Note: the PDK is modified. The flow below ran on ASAP7 with modified .lib files, in which the cells' delays, pin capacitances and power were randomly rescaled. The results are therefore not those of the original ASAP7. The other PDK files (.lef, .gds, wire RC) are unchanged.

**config.mk**
```make
export PLATFORM = asap7
export DESIGN_NAME = color_sequencer
export DESIGN_NICKNAME = d
export VERILOG_FILES = /design/src/rtl/color_pkg.sv /design/src/rtl/color_pwm.sv /design/src/rtl/color_sequencer.sv
export SDC_FILE = /design/constraint.sdc
export NUM_CORES = 1
export LEC_CHECK = 0
export BC_NLDM_LIB_FILES = /design/modified/asap7sc7p5t_AO_RVT_FF_nldm_211120.lib /design/modified/asap7sc7p5t_INVBUF_RVT_FF_nldm_220122.lib /design/modified/asap7sc7p5t_OA_RVT_FF_nldm_211120.lib /design/modified/asap7sc7p5t_SIMPLE_RVT_FF_nldm_211120.lib /design/modified/asap7sc7p5t_SEQ_RVT_FF_nldm_220123.lib
export BUFFER_PORTS_ARGS = -buffer_cell BUFx4_ASAP7_75t_R
export CAP_MARGIN = 30
export CORE_MARGIN = 1.2
export CORE_UTILIZATION = 45
export CORNER = BC
export DETAILED_ROUTE_END_ITERATION = 8
export PLACE_DENSITY = 0.67
export SLEW_MARGIN = 20
export SYNTH_ARGS = -nofsm -noshare
export SYNTH_HDL_FRONTEND = slang
export SYNTH_HIERARCHICAL = 1
export SYNTH_MINIMUM_KEEP_SIZE = 0
export SYNTH_SLANG_ARGS = --single-unit
```
**constraint.sdc**
```tcl
# times in ps, capacitances in fF
create_clock -name clk -period 270 [get_ports clk]
set_clock_uncertainty 20 [all_clocks]
set_input_delay 27 -clock clk [delete_from_list [all_inputs] [get_ports clk]]
set_output_delay 27 -clock clk [all_outputs]
set_load 5 [all_outputs]
```
**src/rtl/color_pkg.sv**
```systemverilog
// Shared definitions for the RGB colour sequencer: colour codes, index and FSM enums,
// and the index-to-colour map used to drive the LED pins.
package color_pkg;

    typedef logic [2:0] rgb_t;  // {R,G,B}, 1 = channel on

    localparam rgb_t RGB_OFF     = 3'b000;
    localparam rgb_t RGB_RED     = 3'b100;
    localparam rgb_t RGB_GREEN   = 3'b010;
    localparam rgb_t RGB_BLUE    = 3'b001;
    localparam rgb_t RGB_YELLOW  = 3'b110;
    localparam rgb_t RGB_CYAN    = 3'b011;
    localparam rgb_t RGB_MAGENTA = 3'b101;
    localparam rgb_t RGB_WHITE   = 3'b111;

    typedef enum logic [2:0] {
        IDX_OFF     = 3'd0,
        IDX_RED     = 3'd1,
        IDX_GREEN   = 3'd2,
        IDX_BLUE    = 3'd3,
        IDX_YELLOW  = 3'd4,
        IDX_CYAN    = 3'd5,
        IDX_MAGENTA = 3'd6,
        IDX_WHITE   = 3'd7
    } color_idx_e;

    typedef enum logic {
        MANUAL = 1'b0,
        AUTO   = 1'b1
    } seq_state_e;

    function automatic rgb_t idx_to_rgb(input logic [2:0] idx);
        rgb_t rgb;
        rgb = RGB_OFF;
        case (color_idx_e'(idx))
            IDX_OFF:     rgb = RGB_OFF;
            IDX_RED:     rgb = RGB_RED;
            IDX_GREEN:   rgb = RGB_GREEN;
            IDX_BLUE:    rgb = RGB_BLUE;
            IDX_YELLOW:  rgb = RGB_YELLOW;
            IDX_CYAN:    rgb = RGB_CYAN;
            IDX_MAGENTA: rgb = RGB_MAGENTA;
            IDX_WHITE:   rgb = RGB_WHITE;
        endcase
        return rgb;
    endfunction

endpackage

```
**src/rtl/color_pwm.sv**
```systemverilog
// Brightness PWM for the LED path: free-running counter compared against a duty code
// that is only reloaded at the period boundary, so a duty change never glitches mid-period.
module color_pwm #(
    parameter int PWM_BITS = 4
) (
    input  logic                clk,
    input  logic                rst,
    input  logic [PWM_BITS-1:0] brightness_i,
    output logic                pwm_on_o
);

    logic [PWM_BITS-1:0] pwm_cnt_q;
    logic [PWM_BITS-1:0] bright_q;

    always_ff @(posedge clk or posedge rst) begin
        if (rst) begin
            pwm_cnt_q <= '0;
            bright_q  <= '0;
        end else begin
            pwm_cnt_q <= pwm_cnt_q + PWM_BITS'(1);
            if (pwm_cnt_q == '1) begin
                bright_q <= brightness_i;
            end
        end
    end

    assign pwm_on_o = (pwm_cnt_q < bright_q);

endmodule

```
**src/rtl/color_sequencer.sv**
```systemverilog
// RGB LED colour sequencer: button/dwell-timer stepping of a colour index, mapped to
// active-low R/G/B pins. Define COLOR_SEQ_PWM_EN to add PWM brightness dimming.
module color_sequencer
    import color_pkg::*;
#(
    parameter int NUM_STATES   = 8,
    parameter int DWELL_CYCLES = 6_000_000,
    parameter int PWM_BITS     = 4
) (
    input  logic                clk,
    input  logic                rst,
    input  logic                step_i,
    input  logic                auto_i,
    input  logic [PWM_BITS-1:0] brightness_i,
    output logic                rLed,
    output logic                gLed,
    output logic                bLed,
    output logic [2:0]          state_o
);

    localparam int                 DWELL_W    = $clog2(DWELL_CYCLES);
    localparam logic [DWELL_W-1:0] DWELL_LAST = DWELL_W'(DWELL_CYCLES - 1);
    localparam logic [2:0]         IDX_LAST   = 3'(NUM_STATES - 1);

    logic               step_q;
    logic               step_p;
    logic [2:0]         index_q, index_d;
    logic [2:0]         index_inc;
    logic [DWELL_W-1:0] dwell_q, dwell_d;
    logic               dwell_term;
    seq_state_e         fsm_q, fsm_d;
    logic [2:0]         state_q;
    logic [2:0]         led_q;
    logic [2:0]         chan_en;

    assign step_p     = step_i & ~step_q;
    assign dwell_term = (dwell_q == DWELL_LAST);
    assign index_inc  = (index_q == IDX_LAST) ? 3'd0 : index_q + 3'd1;

    // A button edge and a dwell expiry in the same cycle advance the index only once.
    always_comb begin
        index_d = index_q;
        dwell_d = dwell_q;
        fsm_d   = fsm_q;
        case (fsm_q)
            MANUAL: begin
                if (step_p) begin
                    index_d = index_inc;
                end
                if (auto_i) begin
                    fsm_d   = AUTO;
                    dwell_d = '0;
                end
            end
            AUTO: begin
                if (!auto_i) begin
                    fsm_d   = MANUAL;
                    dwell_d = '0;
                end else if (step_p || dwell_term) begin
                    index_d = index_inc;
                    dwell_d = '0;
                end else begin
                    dwell_d = dwell_q + DWELL_W'(1);
                end
            end
            default: begin
                fsm_d   = MANUAL;
                dwell_d = '0;
            end
        endcase
    end

`ifdef COLOR_SEQ_PWM_EN
    logic pwm_on;

    color_pwm #(
        .PWM_BITS(PWM_BITS)
    ) u_pwm (
        .clk         (clk),
        .rst         (rst),
        .brightness_i(brightness_i),
        .pwm_on_o    (pwm_on)
    );

    assign chan_en = {3{pwm_on}};
`else
    logic unused_brightness;

    assign unused_brightness = ^brightness_i;
    assign chan_en           = 3'b111;
`endif

    // step_q resets high so a button held through reset release is not seen as an edge.
    always_ff @(posedge clk or posedge rst) begin
        if (rst) begin
            step_q  <= 1'b1;
            index_q <= IDX_OFF;
            dwell_q <= '0;
            fsm_q   <= MANUAL;
            state_q <= 3'd0;
            led_q   <= 3'b111;
        end else begin
            step_q  <= step_i;
            index_q <= index_d;
            dwell_q <= dwell_d;
            fsm_q   <= fsm_d;
            state_q <= index_q;
            led_q   <= ~(idx_to_rgb(index_q) & chan_en);
        end
    end

    assign rLed    = led_q[2];
    assign gLed    = led_q[1];
    assign bLed    = led_q[0];
    assign state_o = state_q;

endmodule

```
**asap7_excerpts/config.mk**
```make
# Some lines of asap7/config.mk
# The design's config.mk overrides what is set with ?=.
export DONT_USE_CELLS          = *x1p*_ASAP7* *xp*_ASAP7*
export DONT_USE_CELLS          += SDF* ICG*
export IO_PLACER_H             ?= M4
export IO_PLACER_V             ?= M5
export PLACE_DENSITY ?= 0.60
export MIN_ROUTING_LAYER       ?= M2
export MIN_CLK_ROUTING_LAYER   ?= M4
export MAX_ROUTING_LAYER       ?= M7
```
**asap7_excerpts/tech.lef**
```lef
# Some lines of asap7/lef/asap7_tech_1x_201209.lef
LAYER M1
  TYPE ROUTING ;
  DIRECTION VERTICAL ;
  PITCH 0.036 ;
  WIDTH 0.018 ;
END M1
LAYER M2
  TYPE ROUTING ;
  DIRECTION HORIZONTAL ;
  WIDTH 0.018 ;
  PITCH 0.045 0.036 ;
END M2
LAYER M3
  TYPE ROUTING ;
  DIRECTION VERTICAL ;
  PITCH 0.036 ;
  WIDTH 0.018 ;
END M3
LAYER M4
  TYPE ROUTING ;
  DIRECTION HORIZONTAL ;
  PITCH 0.048 ;
  WIDTH 0.024 ;
END M4
LAYER M5
  TYPE ROUTING ;
  DIRECTION VERTICAL ;
  PITCH 0.048 ;
  WIDTH 0.024 ;
END M5
LAYER M6
  TYPE ROUTING ;
  DIRECTION HORIZONTAL ;
  PITCH 0.064 ;
  WIDTH 0.032 ;
END M6
LAYER M7
  TYPE ROUTING ;
  DIRECTION VERTICAL ;
  PITCH 0.064 ;
  WIDTH 0.032 ;
  TYPE ROUTING ;
  DIRECTION VERTICAL ;
END M7
# Some lines of asap7/lef/asap7sc7p5t_28_R_1x_220121a.lef
SITE asap7sc7p5t
  CLASS CORE ;
  SIZE 0.054 BY 0.270 ;
END asap7sc7p5t
```
**asap7_excerpts/setRC.tcl**
```tcl
# Some lines of asap7/setRC.tcl
# kohm/um and fF/um, for estimates until the routed wires are extracted.
set_layer_rc -layer M2 -resistance 4.62311E-02 -capacitance 1.84542E-01
set_layer_rc -layer M3 -resistance 3.63251E-02 -capacitance 1.53955E-01
set_layer_rc -layer M4 -resistance 2.03083E-02 -capacitance 1.89434E-01
set_layer_rc -layer M5 -resistance 1.93005E-02 -capacitance 1.71593E-01
set_layer_rc -layer M6 -resistance 1.18619E-02 -capacitance 1.76146E-01
set_layer_rc -layer M7 -resistance 1.25311E-02 -capacitance 1.47030E-01
set_wire_rc -signal -resistance 3.23151E-02 -capacitance 1.73323E-01
set_wire_rc -clock -resistance 5.13971E-02 -capacitance 1.44549E-01
```
**asap7_excerpts/modified/cells.lib**
```liberty
/* modified .lib (not the original values) */
/* An excerpt, not the whole library; the values are the modified ones that the flow read. It holds,
   for a selection of cell families, the type with the most instances after synthesis of run 1. It
   also covers part of the worst setup path after layout of run 1. Some of that path's arcs have
   their delay table, with only the index points near the path's slews and loads. Where several
   tables fit an arc's edges, the slowest sets its delay; tables that set no delay on this path are
   left out. The other tables are samples, cut to their first index points. Units and nominal
   conditions, the same in each file, are given once. Everything else is left out. */
/* /design/modified/asap7sc7p5t_AO_RVT_FF_nldm_211120.lib (modified) */
library (asap7sc7p5t_AO_RVT_FF_nldm_211120) {
  delay_model : table_lookup;
  capacitive_load_unit (1,ff);
  leakage_power_unit : "1pW";
  time_unit : "1ps";
  voltage_unit : "1V";
  nom_voltage : 0.77;
  lu_table_template (delay_template_7x7_x1) {
    variable_1 : input_net_transition;
    variable_2 : total_output_net_capacitance;
  }
  cell (AO211x2_ASAP7_75t_R) {
    area : 0.23328;
    pin (Y) {
      direction : output;
      function : "(A1 * A2) + (B) + (C)";
      timing () {
        related_pin : "B";
        timing_sense : positive_unate;
        timing_type : combinational;
        when : "(A1 * !A2 * !C)";
        cell_fall (delay_template_7x7_x1) {
          index_1 ("20, 40");
          index_2 ("5.76, 11.52");
          values ( \
            "20.1587, 25.5966", \
            "22.7326, 28.2691" \
          );
        }
      }
    }
    pin (A1) {
      direction : input;
      capacitance : 0.959078;
    }
    pin (A2) {
      direction : input;
      capacitance : 0.908817;
    }
    pin (B) {
      direction : input;
      capacitance : 0.867633;
    }
    pin (C) {
      direction : input;
      capacitance : 0.906302;
    }
  }
  cell (AO21x1_ASAP7_75t_R) {
    area : 0.08748;
    leakage_power () {
      value : 64.7919;
    }
    pin (Y) {
      direction : output;
      function : "(A1 * A2) + (B)";
    }
    pin (A1) {
      direction : input;
      capacitance : 0.595208;
    }
    pin (A2) {
      direction : input;
      capacitance : 0.608806;
    }
    pin (B) {
      direction : input;
      capacitance : 0.609084;
    }
  }
}
/* /design/modified/asap7sc7p5t_INVBUF_RVT_FF_nldm_220122.lib (modified) */
library (asap7sc7p5t_INVBUF_RVT_FF_nldm_211120) {
  lu_table_template (delay_template_7x7_x1) {
    variable_1 : input_net_transition;
    variable_2 : total_output_net_capacitance;
  }
  cell (BUFx2_ASAP7_75t_R) {
    area : 0.0729;
    leakage_power () {
      value : 85.239;
    }
    pin (Y) {
      direction : output;
      function : "A";
      timing () {
        related_pin : "A";
        timing_sense : positive_unate;
        timing_type : combinational;
        cell_rise (delay_template_7x7_x1) {
          index_1 ("5, 10, 20");
          index_2 ("1.44, 2.88");
          values ( \
            "9.36809, 11.0564", \
            "10.4938, 12.1778", \
            "12.4886, 14.1621" \
          );
        }
      }
    }
    pin (A) {
      direction : input;
      capacitance : 0.657828;
    }
  }
  cell (INVx1_ASAP7_75t_R) {
    area : 0.04374;
    leakage_power () {
      value : 40.7702;
    }
    pin (Y) {
      direction : output;
      function : "!A";
      timing () {
        related_pin : "A";
        timing_sense : negative_unate;
        timing_type : combinational;
        cell_rise (delay_template_7x7_x1) {
          index_1 ("5, 10");
          index_2 ("0.72, 1.44");
          values ( \
            "5.25102, 7.24765", \
            "6.74533, 8.94786" \
          );
        }
      }
    }
    pin (A) {
      direction : input;
      capacitance : 0.752088;
    }
  }
}
/* /design/modified/asap7sc7p5t_OA_RVT_FF_nldm_211120.lib (modified) */
library (asap7sc7p5t_OA_RVT_FF_nldm_211120) {
  lu_table_template (delay_template_7x7_x1) {
    variable_1 : input_net_transition;
    variable_2 : total_output_net_capacitance;
  }
  cell (OAI21x1_ASAP7_75t_R) {
    area : 0.11664;
    leakage_power () {
      value : 80.5856;
    }
    pin (Y) {
      direction : output;
      function : "(!A1 * !A2) + (!B)";
      timing () {
        related_pin : "A1";
        timing_sense : negative_unate;
        timing_type : combinational;
        cell_rise (delay_template_7x7_x1) {
          index_1 ("5, 10");
          index_2 ("0.72, 1.44");
          values ( \
            "8.08155, 10.1124", \
            "9.67729, 11.6763" \
          );
        }
      }
    }
    pin (A1) {
      direction : input;
      capacitance : 1.30117;
    }
    pin (A2) {
      direction : input;
      capacitance : 1.13287;
    }
    pin (B) {
      direction : input;
      capacitance : 1.44783;
    }
  }
}
/* /design/modified/asap7sc7p5t_SIMPLE_RVT_FF_nldm_211120.lib (modified) */
library (asap7sc7p5t_SIMPLE_RVT_FF_nldm_250407) {
  lu_table_template (delay_template_7x7) {
    variable_1 : input_net_transition;
    variable_2 : total_output_net_capacitance;
  }
  power_lut_template (power_template_7x7) {
    variable_1 : input_transition_time;
    variable_2 : total_output_net_capacitance;
  }
  cell (AND2x2_ASAP7_75t_R) {
    area : 0.08748;
    cell_leakage_power : 86.82;
    leakage_power () {
      value : 86.82;
    }
    pin (Y) {
      direction : output;
      function : "(A * B)";
      timing () {
        related_pin : "B";
        timing_sense : positive_unate;
        timing_type : combinational;
        cell_rise (delay_template_7x7) {
          index_1 ("5, 10");
          index_2 ("1.44, 2.88");
          values ( \
            "14.116, 16.5521", \
            "15.5272, 17.9527" \
          );
        }
      }
    }
    pin (A) {
      direction : input;
      capacitance : 0.492008;
    }
    pin (B) {
      direction : input;
      capacitance : 0.502;
    }
  }
  cell (MAJx2_ASAP7_75t_R) {
    area : 0.13122;
    cell_leakage_power : 170.774;
    leakage_power () {
      value : 170.774;
    }
    pin (Y) {
      direction : output;
      function : "(A * B) + (A * C) + (B * C)";
      timing () {
        related_pin : "A";
        timing_sense : positive_unate;
        timing_type : combinational;
        cell_rise (delay_template_7x7) {
          index_1 ("5, 10");
          index_2 ("1.44, 2.88");
          values ( \
            "15.7411, 18.1764", \
            "17.1091, 19.5407" \
          );
        }
      }
    }
    pin (A) {
      direction : input;
      capacitance : 0.693093;
    }
    pin (B) {
      direction : input;
      capacitance : 1.31323;
    }
    pin (C) {
      direction : input;
      capacitance : 1.13091;
    }
  }
  cell (NAND2x1_ASAP7_75t_R) {
    area : 0.08748;
    cell_leakage_power : 105.153;
    leakage_power () {
      value : 105.153;
    }
    pin (Y) {
      direction : output;
      function : "(!A) + (!B)";
      timing () {
        related_pin : "A";
        timing_sense : negative_unate;
        timing_type : combinational;
        cell_rise (delay_template_7x7) {
          index_1 ("5, 10, 20");
          index_2 ("0.72, 1.44, 2.88");
          values ( \
            "5.50601, 6.92761, 9.691", \
            "6.66973, 8.09982, 10.882", \
            "8.72895, 10.4305, 13.3224" \
          );
        }
      }
    }
    pin (A) {
      direction : input;
      capacitance : 0.830815;
    }
    pin (B) {
      direction : input;
      capacitance : 0.832023;
    }
  }
  cell (NOR2x1_ASAP7_75t_R) {
    area : 0.08748;
    cell_leakage_power : 54.5888;
    leakage_power () {
      value : 54.5888;
    }
    pin (Y) {
      direction : output;
      function : "(!A * !B)";
      timing () {
        related_pin : "A";
        timing_sense : negative_unate;
        timing_type : combinational;
        cell_rise (delay_template_7x7) {
          index_1 ("5, 10, 20");
          index_2 ("0.72, 1.44");
          values ( \
            "5.21697, 6.66946", \
            "6.15405, 7.6529", \
            "7.36131, 9.14835" \
          );
        }
      }
    }
    pin (A) {
      direction : input;
      capacitance : 1.11123;
    }
    pin (B) {
      direction : input;
      capacitance : 1.12627;
    }
  }
  cell (OR3x1_ASAP7_75t_R) {
    area : 0.08748;
    cell_leakage_power : 82.9996;
    leakage_power () {
      value : 82.9996;
    }
    pin (Y) {
      direction : output;
      function : "(A) + (B) + (C)";
      internal_power () {
        related_pin : "C";
        rise_power (power_template_7x7) {
          index_1 ("5, 10");
          index_2 ("0.72, 1.44, 2.88");
          values ( \
            "0.229136, 0.236634, 0.242789", \
            "0.223432, 0.229394, 0.236456" \
          );
        }
      }
    }
    pin (A) {
      direction : input;
      capacitance : 0.738675;
    }
    pin (B) {
      direction : input;
      capacitance : 0.692901;
    }
    pin (C) {
      direction : input;
      capacitance : 0.730283;
    }
  }
  cell (OR4x1_ASAP7_75t_R) {
    area : 0.10206;
    pin (Y) {
      direction : output;
      function : "(A) + (B) + (C) + (D)";
      timing () {
        related_pin : "C";
        timing_sense : positive_unate;
        timing_type : combinational;
        cell_fall (delay_template_7x7) {
          index_1 ("20, 40, 80");
          index_2 ("0.72, 1.44, 2.88, 5.76");
          values ( \
            "34.3125, 37.8658, 43.7062, 53.5332", \
            "38.0018, 41.6893, 47.6029, 57.5344", \
            "43.7621, 47.5454, 53.6506, 63.7868" \
          );
        }
      }
    }
    pin (A) {
      direction : input;
      capacitance : 0.742331;
    }
    pin (B) {
      direction : input;
      capacitance : 0.693419;
    }
    pin (C) {
      direction : input;
      capacitance : 0.691937;
    }
    pin (D) {
      direction : input;
      capacitance : 0.712401;
    }
  }
  cell (OR5x2_ASAP7_75t_R) {
    area : 0.13122;
    pin (Y) {
      direction : output;
      function : "(A) + (B) + (C) + (D) + (E)";
      timing () {
        related_pin : "D";
        timing_sense : positive_unate;
        timing_type : combinational;
        cell_fall (delay_template_7x7) {
          index_1 ("20, 40, 80");
          index_2 ("1.44, 2.88");
          values ( \
            "50.6736, 55.1125", \
            "54.3111, 58.7355", \
            "59.7821, 64.3011" \
          );
        }
      }
    }
    pin (A) {
      direction : input;
      capacitance : 0.641007;
    }
    pin (B) {
      direction : input;
      capacitance : 0.590474;
    }
    pin (C) {
      direction : input;
      capacitance : 0.588226;
    }
    pin (D) {
      direction : input;
      capacitance : 0.588086;
    }
    pin (E) {
      direction : input;
      capacitance : 0.635515;
    }
  }
  cell (TIEHIx1_ASAP7_75t_R) {
    area : 0.04374;
    cell_leakage_power : 0.890791;
    leakage_power () {
      value : 0.890791;
    }
    pin (H) {
      direction : output;
      function : "1";
    }
  }
  cell (XNOR2x2_ASAP7_75t_R) {
    area : 0.16038;
    cell_leakage_power : 216.111;
    leakage_power () {
      value : 216.111;
    }
    pin (Y) {
      direction : output;
      function : "(A * B) + (!A * !B)";
      timing () {
        related_pin : "B";
        timing_sense : non_unate;
        timing_type : combinational;
        cell_rise (delay_template_7x7) {
          index_1 ("10, 20, 40, 80");
          index_2 ("1.44, 2.88, 5.76");
          values ( \
            "26.5326, 29.2972, 34.2588", \
            "29.7464, 32.5093, 37.4747", \
            "34.1405, 36.9062, 41.8742", \
            "40.4859, 43.266, 48.2348" \
          );
        }
      }
      internal_power () {
        related_pin : "B";
        rise_power (power_template_7x7) {
          index_1 ("5, 10");
          index_2 ("1.44, 2.88, 5.76");
          values ( \
            "0.999383, 1.01515, 1.02854", \
            "0.989836, 1.00466, 1.01887" \
          );
        }
      }
    }
    pin (A) {
      direction : input;
      capacitance : 0.833325;
    }
    pin (B) {
      direction : input;
      capacitance : 0.781042;
    }
  }
}
/* /design/modified/asap7sc7p5t_SEQ_RVT_FF_nldm_220123.lib (modified) */
library (asap7sc7p5t_SEQ_RVT_FF_nldm_220123) {
  lu_table_template (delay_template_7x7) {
    variable_1 : input_net_transition;
    variable_2 : total_output_net_capacitance;
  }
  power_lut_template (passive_power_template_7x1) {
    variable_1 : input_transition_time;
  }
  cell (DFFASRHQNx1_ASAP7_75t_R) {
    area : 0.37908;
    leakage_power () {
      value : 272.66;
    }
    pin (QN) {
      direction : output;
      function : "IQN";
      timing () {
        related_pin : "CLK";
        timing_sense : non_unate;
        timing_type : rising_edge;
        cell_fall (delay_template_7x7) {
          index_1 ("5, 10, 20, 40");
          index_2 ("2.88, 5.76, 11.52");
          values ( \
            "57.0431, 68.7957, 87.7494", \
            "58.9193, 70.6684, 89.6213", \
            "62.3409, 74.0906, 93.0403", \
            "67.3888, 79.148, 98.1092" \
          );
        }
      }
    }
    pin (CLK) {
      direction : input;
      capacitance : 0.407553;
      internal_power () {
        when : "(!D * !RESETN * !SETN * !QN)";
        rise_power (passive_power_template_7x1) {
          index_1 ("5, 10");
          values ( \
            "0.190665, 0.187906" \
          );
        }
      }
    }
    pin (D) {
      direction : input;
      capacitance : 0.504977;
    }
    pin (RESETN) {
      direction : input;
      capacitance : 0.650356;
    }
    pin (SETN) {
      direction : input;
      capacitance : 0.943213;
    }
    ff (IQN,IQNN) {
      clear : "!SETN";
      clocked_on : "CLK";
      next_state : "!D";
      preset : "!RESETN";
    }
  }
}
```
Results with the modified .lib:
Yosys cells after proc, flatten, opt, wreduce, memory -nomap -nowiden
Memories as Yosys holds them, arrays and structs flattened.
Cells that the tools add are included.
{ "totals": {"memories": 1, "rom_bits": 24, "output_inout_bits": 6, "register_bits": 34, "latchBits": 0, "mem_bits_rw": 0} }
{ "memory_table": {"columns": ["memory", "words", "word_bits", "rd", "rd_clocked_by_memory_dff", "write_ports", "line", "rtl"], "rows": [
  ["(no name shown)", 8, 3, 1, 0, 0, "color_pkg.sv:35", "case (color_idx_e'(idx))"]
]} }
{ "op_classes": {"n_mul": 0, "n_reduce_logical": 2, "div": 0, "order_cmp": 0, "n_addsub": 2, "muxes": 10, "n_bitwise": 4, "n_shift": 0, "n_eq_ne": 6} }
{ "ops": {"columns": ["cell", "count"], "rows": [
  ["23-bit 2-to-1 mux", 3],
  ["23-bit one-hot mux with 2 select lines", 1],
  ["23-bit by 1-bit adder with 23-bit output (second input constant)", 1],
  ["23-bit == test (second input constant)", 1],
  ["3-bit 2-to-1 mux", 4],
  ["2-bit inequality test (second input constant)", 3],
  ["3-bit one-hot mux with 2 select lines", 1],
  ["3-bit by 1-bit adder with 3-bit output (second input constant)", 1],
  ["3-bit == test (second input constant)", 1],
  ["3-bit NOT", 1],
  ["3-bit AND reduction", 1],
  ["2-bit by 1-bit inequality test with 1-bit output (second input constant)", 1],
  ["1-bit NOT", 2],
  ["1-bit bitwise AND", 1],
  ["1-bit logical OR", 1],
  ["1-bit 2-to-1 mux", 1]
]} }

Depth between registers and ports, before layout
Gate-level depths: netlist of run 1.
{ "logic_depth": {"word_depth": 6, "ltp_mapped": 7, "mapped_depth_nobuf": 5} }

Worst setup path before layout of run 1
OpenSTA, ideal clock, no wires.
{ "synth_path": {"path_kind": "reg-to-reg", "startpoint": "reg dwell_q[1]", "endpoint": "reg dwell_q[16]", "path_buffers": 0, "required_ps": 232.2, "path_stages_with_launch": 6, "synth_period_minus_slack_ps": 272.1, "setup_time_ps": 17.8, "arrival_ps": 234.3, "path_slack_ps": -2.1, "path_cell_list": "DFFASRHQNx1 -> OR5x2 -> AO211x2 -> OR3x1 -> XOR2x2 -> AND2x2"} }
{ "synth_via": {"elab_chain_cells": 5, "elab_cells_between_ends": 6, "classes_between": "add/sub: 1; eq/ne: 1; mux: 3; reduce/logical: 1"} }
{ "synth_lines": {"columns": ["item", "line", "rtl"], "rows": [
  ["start: declaration", "color_sequencer.sv:29", "logic [DWELL_W-1:0] dwell_q, dwell_d;"],
  ["start signal: assignment", "color_sequencer.sv:105", "dwell_q <= dwell_d;"],
  ["parallel branches: the longest is 2 deep, another holds 23-bit by 1-bit adder with 23-bit output", null, null],
  ["23-bit 2-to-1 mux *", "color_sequencer.sv:59", "end else if (step_p || dwell_term) begin"],
  ["23-bit 2-to-1 mux *", "color_sequencer.sv:56", "if (!auto_i) begin"],
  ["23-bit one-hot mux with 2 select lines *", "color_sequencer.sv:45", "case (fsm_q)"]
]} }
Every way passes the cells marked *.
A chain may end at the register's enable or synchronous reset.

Final worst setup path of run 1
{ "layout_path": {"startpoint": "reg dwell_q[3]", "endpoint": "reg dwell_q[12]"} }
The elaborated chain is that of the path after synthesis.

Cells and area after synthesis of run 1, for the excerpt's cell types
{ "synth_cell_usage": {"columns": ["lib_cell", "count", "total_area_um2"], "rows": [
  ["DFFASRHQNx1", 34, 12.889],
  ["INVx1", 21, 0.919],
  ["OR3x1", 14, 1.225],
  ["AND2x2", 10, 0.875],
  ["OAI21x1", 9, 1.050],
  ["OR4x1", 8, 0.816],
  ["NOR2x1", 8, 0.700],
  ["XNOR2x2", 7, 1.123],
  ["NAND2x1", 5, 0.437],
  ["AO21x1", 4, 0.350],
  ["BUFx2", 2, 0.146],
  ["AO211x2", 1, 0.233],
  ["MAJx2", 1, 0.131],
  ["OR5x2", 1, 0.131],
  ["TIEHIx1", 1, 0.044],
  ["types not in the excerpt (14)", 40, 4.695],
  ["all cells", 166, 25.763]
]} }

Worst setup path after layout of run 1, arc by arc
Loads are pin plus wire capacitance. Wire resistance can move a delay away from a plain table lookup.
{ "layout_launch": {"path_kind": "reg-to-reg", "launch_clock_arrival_ps": 26.7} }
{ "layout_path_arcs": {"columns": ["lib_cell", "pins", "edge_in_out", "wire_delay_in_ps", "input_slew_ps", "fanout", "output_load_fF", "cell_delay_ps", "out_arrival_ps"], "rows": [
  ["DFFASRHQNx1", "CLK -> QN", "rise -> fall", 0.0, 15.7, 4, 2.96, 61.1, 87.8],
  ["OR5x2", "D -> Y", "fall -> fall", 0.3, 33.7, 3, 2.75, 57.1, 145.2],
  ["AO211x2", "B -> Y", "fall -> fall", 0.2, 21.8, 9, 8.70, 22.7, 168.1],
  ["OR4x1", "C -> Y", "fall -> fall", 0.9, 20.7, 3, 2.64, 42.7, 211.8],
  ["XNOR2x2", "B -> Y", "fall -> rise", 0.3, 25.7, 1, 0.51, 29.2, 241.3],
  ["AND2x2", "B -> Y", "rise -> rise", 0.0, 7.8, 1, 0.60, 13.5, 254.8]
]} }
{ "layout_capture": {"arrival_ps": 254.9, "required_ps": 262.0, "path_slack_ps": 7.1} }

Results with the modified .lib:
==> run_results.csv, run 1 <==
group,metric,value,unit
layout,diodes,0,
power_and_ir_drop,power.switching,0.1500,mW
sta,rsz0062_at_grt,"false",
worst_setup_path,crit_path_max_fanout,9,
synthesis,yosys.area_share.simple,25.30,%
power_and_ir_drop,power.density,10510,nW/um2
floorplanning,die_w,9.966,um
routing,firstDrtPassIters,2,
placed_design,place.detailed.hpwl,319.1,um
sta,worst_pin_slew,60.09,ps
worst_setup_path,max_stage_delay,61,ps
sta,post-route-period-util,97.37,%
global_routing,grt_max_degree,35,
clock_tree,cts_tree,"done",
floorplanning,num_rows,27,
floorplanning,io_pins,14,
synthesis,syn_avg_cell_area,0.1552,um2
power_and_ir_drop,combPwrFrac,37.0,%
worst_setup_path,r2r_cells,5,
sta,timing.fmax,3804,MHz
worst_setup_path,arrival,255,ps
worst_setup_path,reg2reg_from,"dwell_q[3]",
worst_setup_path,crit_chain,"OR5x2, AO211x2, OR4x1, XNOR2x2, AND2x2",
layout,regArea,12.89,um2
power_and_ir_drop,clkPwrFrac,29.6,%
worst_setup_path,crit_family,"simple AND/OR/NAND/NOR gates",
worst_hold_path,hold_class,"in2async",
power_and_ir_drop,p_int,0.1916,mW
routing,drt_iter0_drc,30,
clock_tree,cts_buffer_depth,2,
synthesis,synth_area,25.76,um2
synthesis,synth_comb_area_leader,"simple AND/OR/NAND/NOR gates",
synthesis,synthCells,166,
routing,drc,0,
layout,nets,246,
job,drv_cap,0,
routing,totalWireLength,432,um
synthesis,ys_seq_elements,34,
routing,wl_per_cell,1.474,um
sta,timing.final.crit_period,262.9,ps
synthesis,yosys_warnings,32,
floorplanning,fp.coreArea,54.72,um2
synthesis,synth-xor-area-share,6.848,%
clock_tree,cts_max_level,2,
layout,multi_input_area,11.63,um2
sta,fin_tns_setup,0,ps
power_and_ir_drop,switching_share,43.91,%
worst_setup_path,crit_path_end_kind,"flop",
power_and_ir_drop,total_leakage_power,18.45,nW
synthesis,yosysUniqueCellTypes,29,
outcome,violations,"hold timing",
worst_setup_path,r2r_end,"dwell_q[12]",
clock_tree,cts_setup_buffers,0,
floorplanning,die_y,9.966,um
routing,final_antenna_net_count,0,
layout,fillers,292,
sta,maxSlewViolCount,0,
clock_tree,post_cts_resized,0,
sta,hold-worst-slack,-1.583,ps
routing,via_count,1772,
routing,vias_per_cell,6.048,
worst_setup_path,r2r_setup_slack,7,ps
global_routing,grt_pass1_vias,1656,
clock_tree,cts.sinks,34,
layout,final_cell_mix,"DFFASRHQNx1 (34), TIEHIx1 (34), INVx1 (21)",
worst_setup_path,worst-setup-path-type,"reg2reg",
floorplanning,dieArea,99.32,um2
clock_tree,ctsHoldBuffers,7,
clock_tree,cts_root_buffer,"BUFx2",
worst_setup_path,start_kind,"flop",
worst_setup_path,worst_ep_required_time,262,ps
synthesis,synthAdderAreaFrac,0.5093,%
outcome,status,"complete, but fails checks",
floorplanning,initial_core_util,47.08,%
power_and_ir_drop,ir_worst_vdd,2590,uV
global_routing,gr-total-overflow,0,
layout,drive_gt1_share,33.47,%
layout,area_growth_syn_to_layout,26.09,%
worst_setup_path,cp_slowest_cell,"DFFASRHQNx1",
worst_setup_path,cp_num_buf_inv,0,
sta,hold_violations,2,
clock_tree,clk_latency,27,ps
sta,relSlewSlack,81.22,%
synthesis,seq_area_frac_synth,50.03,%
clock_tree,path_clk_slew,17,ps
power_and_ir_drop,seqPwrFrac,33.4,%
global_routing,grt.total_usage,5.661,%
synthesis,synth-compound-area-share,12.45,%
placed_design,gp_congestion,0.5268,
clock_tree,numCtsBuffers,5,
sta,setup_violations,0,
global_routing,grt_pass1_wl,732,um
placed_design,io_buffers,9,
==> synth_stat cells <==
cell         number  share of area (%)
OA31x2            1               0.85
OAI21x1           9                4.1
NOR3x1            2                1.2
AND4x1            4                1.6
OR4x1             8                3.2
DFFASRHQNx1      34                 50
NOR2x1            8                2.7
OR3x1            14                4.8
NAND2x1           5                1.7
MAJx2             1               0.51
XNOR2x2           7                4.4
AO21x1            4                1.4
BUFx6f            1               0.57
AND5x1            1               0.45
OR5x1             3                1.4
OR2x2             2               0.68
OA211x2           4                1.8
OR5x2             1               0.51
AO211x2           1               0.91
TIEHIx1           1               0.17
AND2x2           10                3.4
AND3x1            9                3.1
OR2x6             1               0.68
AO22x1            1               0.51
BUFx2             2               0.57
AO32x1            3                1.4
OA21x2            4                1.6
XOR2x2            4                2.5
INVx1            21                3.6
==> sequential cells by signal, indices dropped and copies added (netlist names) <==
name	flops
fsm_q	1
led_q	3
state_o	3
index_q	3
dwell_q	23
step_q	1
==> area by class of cell <==
class / instances / share of cell area (%)
clock inverters: 1 / 0.2244
well taps: 54 / 4.847
clock buffers: 7 / 2.558
inverters: 21 / 2.828
repair buffers: 35 / 9.470
tie cells: 34 / 4.578
flip-flops and latches: 34 / 39.68
multi-input cells: 107 / 35.82
==> worst reg2reg max path: stages, from the launching register on <==
cell and delay, ps:
DFFASRHQNx1 61, OR5x2 57, AO211x2 23, OR4x1 44, XNOR2x2 30, AND2x2 14
==> metal layers <==
| layer | wire length, um | part of all wire (%) | GRT usage (%) | vias up |
|---|---|---|---|---|
| M7 | 0 | 0 | 0 | - |
| M6 | 0 | 0 | 0 | 0 |
| M5 | 9 | 2.1 | 1.782 | 0 |
| M4 | 33 | 7.6 | 1.838 | 11 |
| M3 | 232 | 54 | 12.01 | 74 |
| M2 | 157 | 36 | 11.80 | 1000 |
| M1 | - | - | - | 687 |
==> worst max-delay path by stage <==
| stage | start | to | slack, ps | cells after the start |
|---|---|---|---|---|
| detailed placement | dwell_q[3] | dwell_q[12] | 10 | 5 |
| global route | dwell_q[3] | dwell_q[14] | 4 | 5 |
| floorplan | dwell_q[1] | dwell_q[16] | 2 | 5 |
| finish | dwell_q[3] | dwell_q[12] | 7 | 5 |
| global placement | dwell_q[3] | dwell_q[12] | 12 | 5 |
| CTS | dwell_q[3] | dwell_q[12] | 8 | 5 |
==> metrics by stage <==
stage          power, mW  utilization (%)  setup WS, ps  area (um2)  instances
3_3_place_gp      0.2401            56.65         11.62       31.00        277
3_5_place_dp      0.2424            56.65         10.39       31.00        277
6_report          0.3415            59.37         7.100       32.48        293
4_1_cts           0.3452            59.23         7.623       32.41        292
2_1_floorplan     0.2129                -         2.386       27.22        199
5_1_grt           0.3570            59.37         3.993       32.48        293
==> logic make-up after synthesis <==
logic type	count (synthesis)
simple gates	68
xor+xnor	11
compound gates	27
fa+ha+maj	1
flops	34
buf+inv	24
other cells	1
==> power by group through the flow <==
stage | clock, mW | sequential (mW) | combinational, mW
3_3_place_gp | 0 | 0.116 | 0.124
4_1_cts | 0.103 | 0.114 | 0.128
5_1_grt | 0.109 | 0.116 | 0.133
3_5_place_dp | 0 | 0.117 | 0.126
2_1_floorplan | 0 | 0.115 | 0.0980
6_report | 0.101 | 0.114 | 0.126
Power figures use the tool's default switching activity.
==> run 2, diff against run 1 <==
--- a/config.mk
+++ b/config.mk
@@ -12,7 +12,9 @@
 export CORE_UTILIZATION = 45
 export CORNER = BC
 export DETAILED_ROUTE_END_ITERATION = 8
-export PLACE_DENSITY = 0.67
+export GPL_ROUTABILITY_DRIVEN = 0
+export PLACE_DENSITY = 0.74
+export SETUP_SLACK_MARGIN = 30.0
 export SLEW_MARGIN = 20
 export SYNTH_ARGS = -nofsm -noshare
 export SYNTH_HDL_FRONTEND = slang
Results with the modified .lib:
==> run 2 against run 1 <==
The flow now finishes without violations; final area increased by 8.4%; global-route usage increased by 0.85 points; sequential cell count unchanged; fmax increased by 3.5%; routed wire length increased by 15%; setup slack improved by 8.8 ps; first-iteration DRC count increased by 130%; register-to-register slack improved by 9 ps; combinational power increased by 4%; highest routed layer unchanged.
==> run_results.csv, run 2 (synthesis results as in run 1) <==
group,metric,value,unit
worst_setup_path,start_kind,"flop",
clock_tree,path_clk_slew,17,ps
sta,fin_tns_setup,0,ps
power_and_ir_drop,p_int,0.1942,mW
sta,hold_violations,0,
routing,wl_m2,182,um
floorplanning,initial_core_util,47.08,%
placed_design,dp.cells,277,
power_and_ir_drop,combPwrFrac,37.6,%
routing,totalWireLength,496,um
power_and_ir_drop,power.density,9863,nW/um2
power_and_ir_drop,total_leakage_power,21.97,nW
worst_hold_path,min-delay-start,"auto_i",
floorplanning,dieArea,99.32,um2
layout,final_cell_area,35.21,um2
floorplanning,die_y,9.966,um
layout,largest_register,"dwell_q",
floorplanning,num_rows,27,
floorplanning,die_w,9.966,um
routing,wl_m3,261,um
worst_setup_path,arrival,247,ps
layout,diodes,0,
sta,timing.fmax,3935,MHz
clock_tree,clk_latency,28,ps
layout,nets,269,
worst_setup_path,crit_family,"simple AND/OR/NAND/NOR gates",
routing,drt_iter0_drc,68,
worst_setup_path,reg2reg_from,"dwell_q[3]",
clock_tree,numCtsBuffers,5,
global_routing,grt_max_degree,22,
worst_hold_path,whs_endpoint,"fsm_q",
floorplanning,io_pins,14,
routing,vias_per_cell,6.247,
routing,wl_per_cell,1.570,um
worst_setup_path,crit_path_end_kind,"flop",
placed_design,dp_slack,0.2781,ps
sta,maxSlewViolCount,0,
power_and_ir_drop,ir_worst_vdd,2434,uV
global_routing,grt_pass1_wl,817,um
routing,final_antenna_net_count,0,
layout,layout_commonest_cell,"BUFx3",
sta,rsz0062_at_grt,"true",
power_and_ir_drop,switching_share,44.07,%
layout,drive_gt1_share,40.46,%
layout,fillers,293,
global_routing,grt_pass1_vias,1765,
worst_setup_path,max_stage_delay,61,ps
power_and_ir_drop,seqPwrFrac,32.8,%
layout,layout.cells.non_filler,316,
routing,wl_m4,44,um
worst_setup_path,crit_path_max_fanout,5,
clock_tree,cts_max_level,2,
placed_design,io_buffers,9,
worst_setup_path,cp_num_buf_inv,0,
clock_tree,cts_buffer_depth,2,
worst_setup_path,cp_slowest_cell,"OR5x2",
layout,final_cell_mix,"BUFx3 (35), DFFASRHQNx1 (34), TIEHIx1 (34)",
worst_setup_path,worst-setup-path-type,"reg2reg",
worst_hold_path,min_path_cells,4,
layout,area_growth_syn_to_layout,36.67,%
layout,largest_reg_flops,23,
floorplanning,fp.coreArea,54.72,um2
outcome,status,"complete, no violations",
sta,relSlewSlack,74.72,%
worst_setup_path,r2r_end,"dwell_q[14]",
power_and_ir_drop,power.switching,0.1531,mW
worst_setup_path,r2r_cells,5,
placed_design,placed_area,31.30,um2
routing,firstDrtPassIters,2,
power_and_ir_drop,clkPwrFrac,29.6,%
job,drv_cap,0,
sta,worst_pin_slew,80.91,ps
sta,setup_violations,0,
routing,drc,0,
routing,via_count,1974,
sta,timing.final.crit_period,254.1,ps
worst_setup_path,crit_chain,"OR5x2, AO211x2, OR3x1, XOR2x2, AND2x2",
worst_setup_path,worst_ep_required_time,263,ps
sta,post-route-period-util,94.11,%
worst_setup_path,r2r_setup_slack,16,ps
worst_hold_path,hold_class,"in2reg",
sta,layout_setup_ws,15.89,ps
global_routing,grt.total_usage,6.515,%
clock_tree,cts_root_buffer,"BUFx2",
global_routing,gr-total-overflow,0,
placed_design,place.detailed.hpwl,312,um
clock_tree,cts_tree,"done",
clock_tree,cts.sinks,34,
## run 2: cell type report
type	count	area [um2]	share of cell area, %
sequential	34	12.89	36.60
multi-input combinational	109	12.36	35.11
timing repair buffer	56	5.074	14.41
tap	54	1.575	4.472
tie	34	1.487	4.224
inverter	21	0.9185	2.609
clock buffer	7	0.8311	2.360
clock inverter	1	0.07290	0.2070
## run 2: power by group through the flow
stage / clock network, mW / logic [mW] / registers (mW)
2_1_floorplan: 0 / 0.0987 / 0.115
4_1_cts: 0.104 / 0.130 / 0.114
5_1_grt: 0.110 / 0.138 / 0.115
3_3_place_gp: 0 / 0.124 / 0.116
3_5_place_dp: 0 / 0.125 / 0.116
6_report: 0.103 / 0.131 / 0.114
## run 2: stage by stage
| stage | hold WS, ps | total power, mW | utilization [%] |
|---|---|---|---|
| after floorplan | -5.166 | 0.2136 | - |
| after CTS | 0.2272 | 0.3478 | 63.20 |
| final | 1.894 | 0.3473 | 64.35 |
| after global placement | 7.060 | 0.2398 | 57.21 |
| after detailed placement | 7.055 | 0.2414 | 57.21 |
| after global routing | 0.4668 | 0.3635 | 64.35 |
## run 2: worst max path at each step
stage	to	depth (start not counted)	start
3_5_place_dp	dwell_q[17]	5	dwell_q[3]
6_report	dwell_q[14]	5	dwell_q[3]
5_1_grt	dwell_q[9]	5	dwell_q[3]
4_1_cts	dwell_q[9]	5	dwell_q[1]
2_1_floorplan	dwell_q[16]	5	dwell_q[1]
3_3_place_gp	dwell_q[17]	5	dwell_q[3]
## run 2: per-layer routing
layer / vias to the layer above / global-route usage [%] / share of wire, %
M1: 737 / - / -
M2: 1109 / 14.39 / 37
M3: 120 / 13.52 / 53
M4: 8 / 2.206 / 8.9
M5: 0 / 1.485 / 1.2
M6: 0 / 0 / 0
M7: - / 0 / 0
## run 2: worst reg2reg max path, stage delays in order, from the launching register on
cell and delay [ps]:
DFFASRHQNx1 56, OR5x2 61, AO211x2 21, OR3x1 35, XOR2x2 33, AND2x2 14
## run 2: what timing repair did
item                                    4_1_cts  5_1_grt
setup buffers                                16        4
hold buffers                                  8        1
gates resized for setup                       3        4
hold endpoints to repair                     11        1
pin swaps                                    17       11
gates cloned                                  2        0
endpoints found under the setup margin       19       24
==> run 3, diff against run 2 <==
--- a/config.mk
+++ b/config.mk
@@ -8,6 +8,7 @@
 export BC_NLDM_LIB_FILES = /design/modified/asap7sc7p5t_AO_RVT_FF_nldm_211120.lib /design/modified/asap7sc7p5t_INVBUF_RVT_FF_nldm_220122.lib /design/modified/asap7sc7p5t_OA_RVT_FF_nldm_211120.lib /design/modified/asap7sc7p5t_SIMPLE_RVT_FF_nldm_211120.lib /design/modified/asap7sc7p5t_SEQ_RVT_FF_nldm_220123.lib
 export BUFFER_PORTS_ARGS = -buffer_cell BUFx4_ASAP7_75t_R
 export CAP_MARGIN = 30
+export CORE_ASPECT_RATIO = 0.7
 export CORE_MARGIN = 1.2
 export CORE_UTILIZATION = 45
 export CORNER = BC
Results with the modified .lib:
==> run 3 against run 2 <==
Die area up 0.58%; final cell count down 6.3%; non-clock buffer count fell by 8.
==> run_results.csv, run 3 (synthesis results as in run 1) <==
group,metric,value,unit
clock_tree,numCtsBuffers,5,
layout,diodes,0,
worst_setup_path,max_stage_delay,58,ps
placed_design,dp_slack,5.370,ps
global_routing,grt.total_usage,5.986,%
layout,drive_gt1_share,38.10,%
worst_setup_path,endpoint,"dwell_q[14]",
clock_tree,path_clk_slew,15,ps
floorplanning,num_rows,22,
routing,wl_per_cell,1.571,um
floorplanning,initial_core_util,48.38,%
sta,setup_violations,0,
floorplanning,die_w,11.44,um
worst_setup_path,worst-setup-path-type,"reg2reg",
layout,largest_reg_flops,23,
routing,via_count,1879,
worst_setup_path,crit_chain,"OR5x2, AO211x2, OR3x1, XOR2x2, AND2x2",
global_routing,gr-total-overflow,0,
worst_setup_path,start_kind,"flop",
sta,relSlewSlack,71.77,%
clock_tree,cts.sinks,34,
global_routing,grt_pass1_vias,1709,
worst_hold_path,hold_class,"in2async",
clock_tree,clk_latency,27,ps
layout,final_cell_mix,"DFFASRHQNx1 (34), TIEHIx1 (34), BUFx3 (28)",
global_routing,grt_max_degree,20,
routing,totalWireLength,465,um
sta,rsz0062_at_grt,"true",
routing,vias_per_cell,6.348,
worst_setup_path,reg2reg_from,"dwell_q[1]",
sta,hold-worst-slack,0.3784,ps
worst_setup_path,arrival,247,ps
floorplanning,die_y,8.730,um
worst_setup_path,r2r_cells,5,
placed_design,io_buffers,9,
worst_setup_path,cp_slowest_cell,"OR5x2",
placed_design,place.detailed.hpwl,322.6,um
worst_setup_path,r2r_setup_slack,15,ps
sta,fin_tns_setup,0,ps
routing,drc,0,
power_and_ir_drop,total_leakage_power,20.68,nW
floorplanning,fp.coreArea,53.25,um2
sta,timing.final.crit_period,255.3,ps
layout,largest_register,"dwell_q",
clock_tree,cts_max_level,2,
routing,firstDrtPassIters,2,
sta,maxSlewViolCount,0,
routing,drt_iter0_drc,77,
floorplanning,dieArea,99.90,um2
clock_tree,cts_tree,"done",
layout,nets,260,
sta,hold_violations,0,
worst_setup_path,crit_path_start,"dwell_q[1]",
worst_setup_path,r2r_end,"dwell_q[14]",
job,drv_cap,0,
clock_tree,cts_root_buffer,"BUFx2",
clock_tree,cts_buffer_depth,2,
worst_setup_path,worst_ep_required_time,261,ps
worst_setup_path,crit_path_max_fanout,8,
worst_setup_path,crit_path_end_kind,"flop",
sta,layout_setup_ws,14.66,ps
sta,timing.fmax,3916,MHz
global_routing,grt_pass1_wl,786,um
floorplanning,io_pins,14,
outcome,status,"complete, no violations",
sta,worst_pin_slew,90.32,ps
layout,area_growth_syn_to_layout,30.73,%
routing,final_antenna_net_count,0,
sta,post-route-period-util,94.57,%
power_and_ir_drop,power.density,9519,nW/um2
power_and_ir_drop,ir_worst_vdd,4068,uV
run 3: cell types whose count changed in the layout (fill, tap and decap cells not counted), sizes merged:
| cell | delta |
|---|---|
| BUF | -8 |
| INV | -1 |
| AO211 | -1 |
run 3: what timing repair did:
action                     4_1_cts  5_1_grt
resized for setup                5        2
setup endpoints to repair       18       22
pin swaps                        8       12
hold buffers                     7        0
gates cloned                     1        0
setup buffers                    9        6
hold endpoints to repair        13        0
run 3: how the worst min path moves through the flow:
stage	to
after floorplan	fsm_q
after global placement	step_q
after detailed placement	step_q
after CTS	step_q
after global routing	step_q
final	state_o[0]
run 3: power breakdown:
group	total [mW]	switching, mW	internal (mW)
sequential	0.114	0.0160	0.0983
clock	0.0780	0.0557	0.0223
combinational	0.128	0.0734	0.0549
total	0.321	0.145	0.175
run 3: layout make-up:
type | count | area [um2]
clock buffers | 7 | 0.5978
multi-input cells | 108 | 12.04
flip-flops and latches | 34 | 12.89
tie cells | 34 | 1.487
well taps | 44 | 1.283
inverters | 21 | 0.9185
repair buffers | 48 | 4.461
fillers | 269 | 19.57
run 3: per-stage QoR:
stage | total power, mW | cells | cell area (um2) | utilization, %
global route | 0.3364 | 296 | 33.68 | 63.25
floorplan | 0.2136 | 199 | 27.60 | -
global placement | 0.2402 | 266 | 30.92 | 58.08
CTS | 0.3228 | 290 | 33.10 | 62.16
detailed placement | 0.2421 | 266 | 30.92 | 58.08
finish | 0.3206 | 296 | 33.68 | 63.25
run 3: metal layers:
layer	vias to the layer above	routed length (um)	track usage, %
M1	715	-	-
M2	1061	192	14.54
M3	99	226	11.37
M4	4	42	1.994
M5	0	5	1.254
M6	0	0	0
M7	-	0	0
run 3: critical path, delay by kind of cell (launching register included):
family,cells,cell delay [ps]
and+or+nand+nor,3,107
DFF,1,56
xor gates and xnor gates,1,33
AOI/OAI and AO/OA,1,22
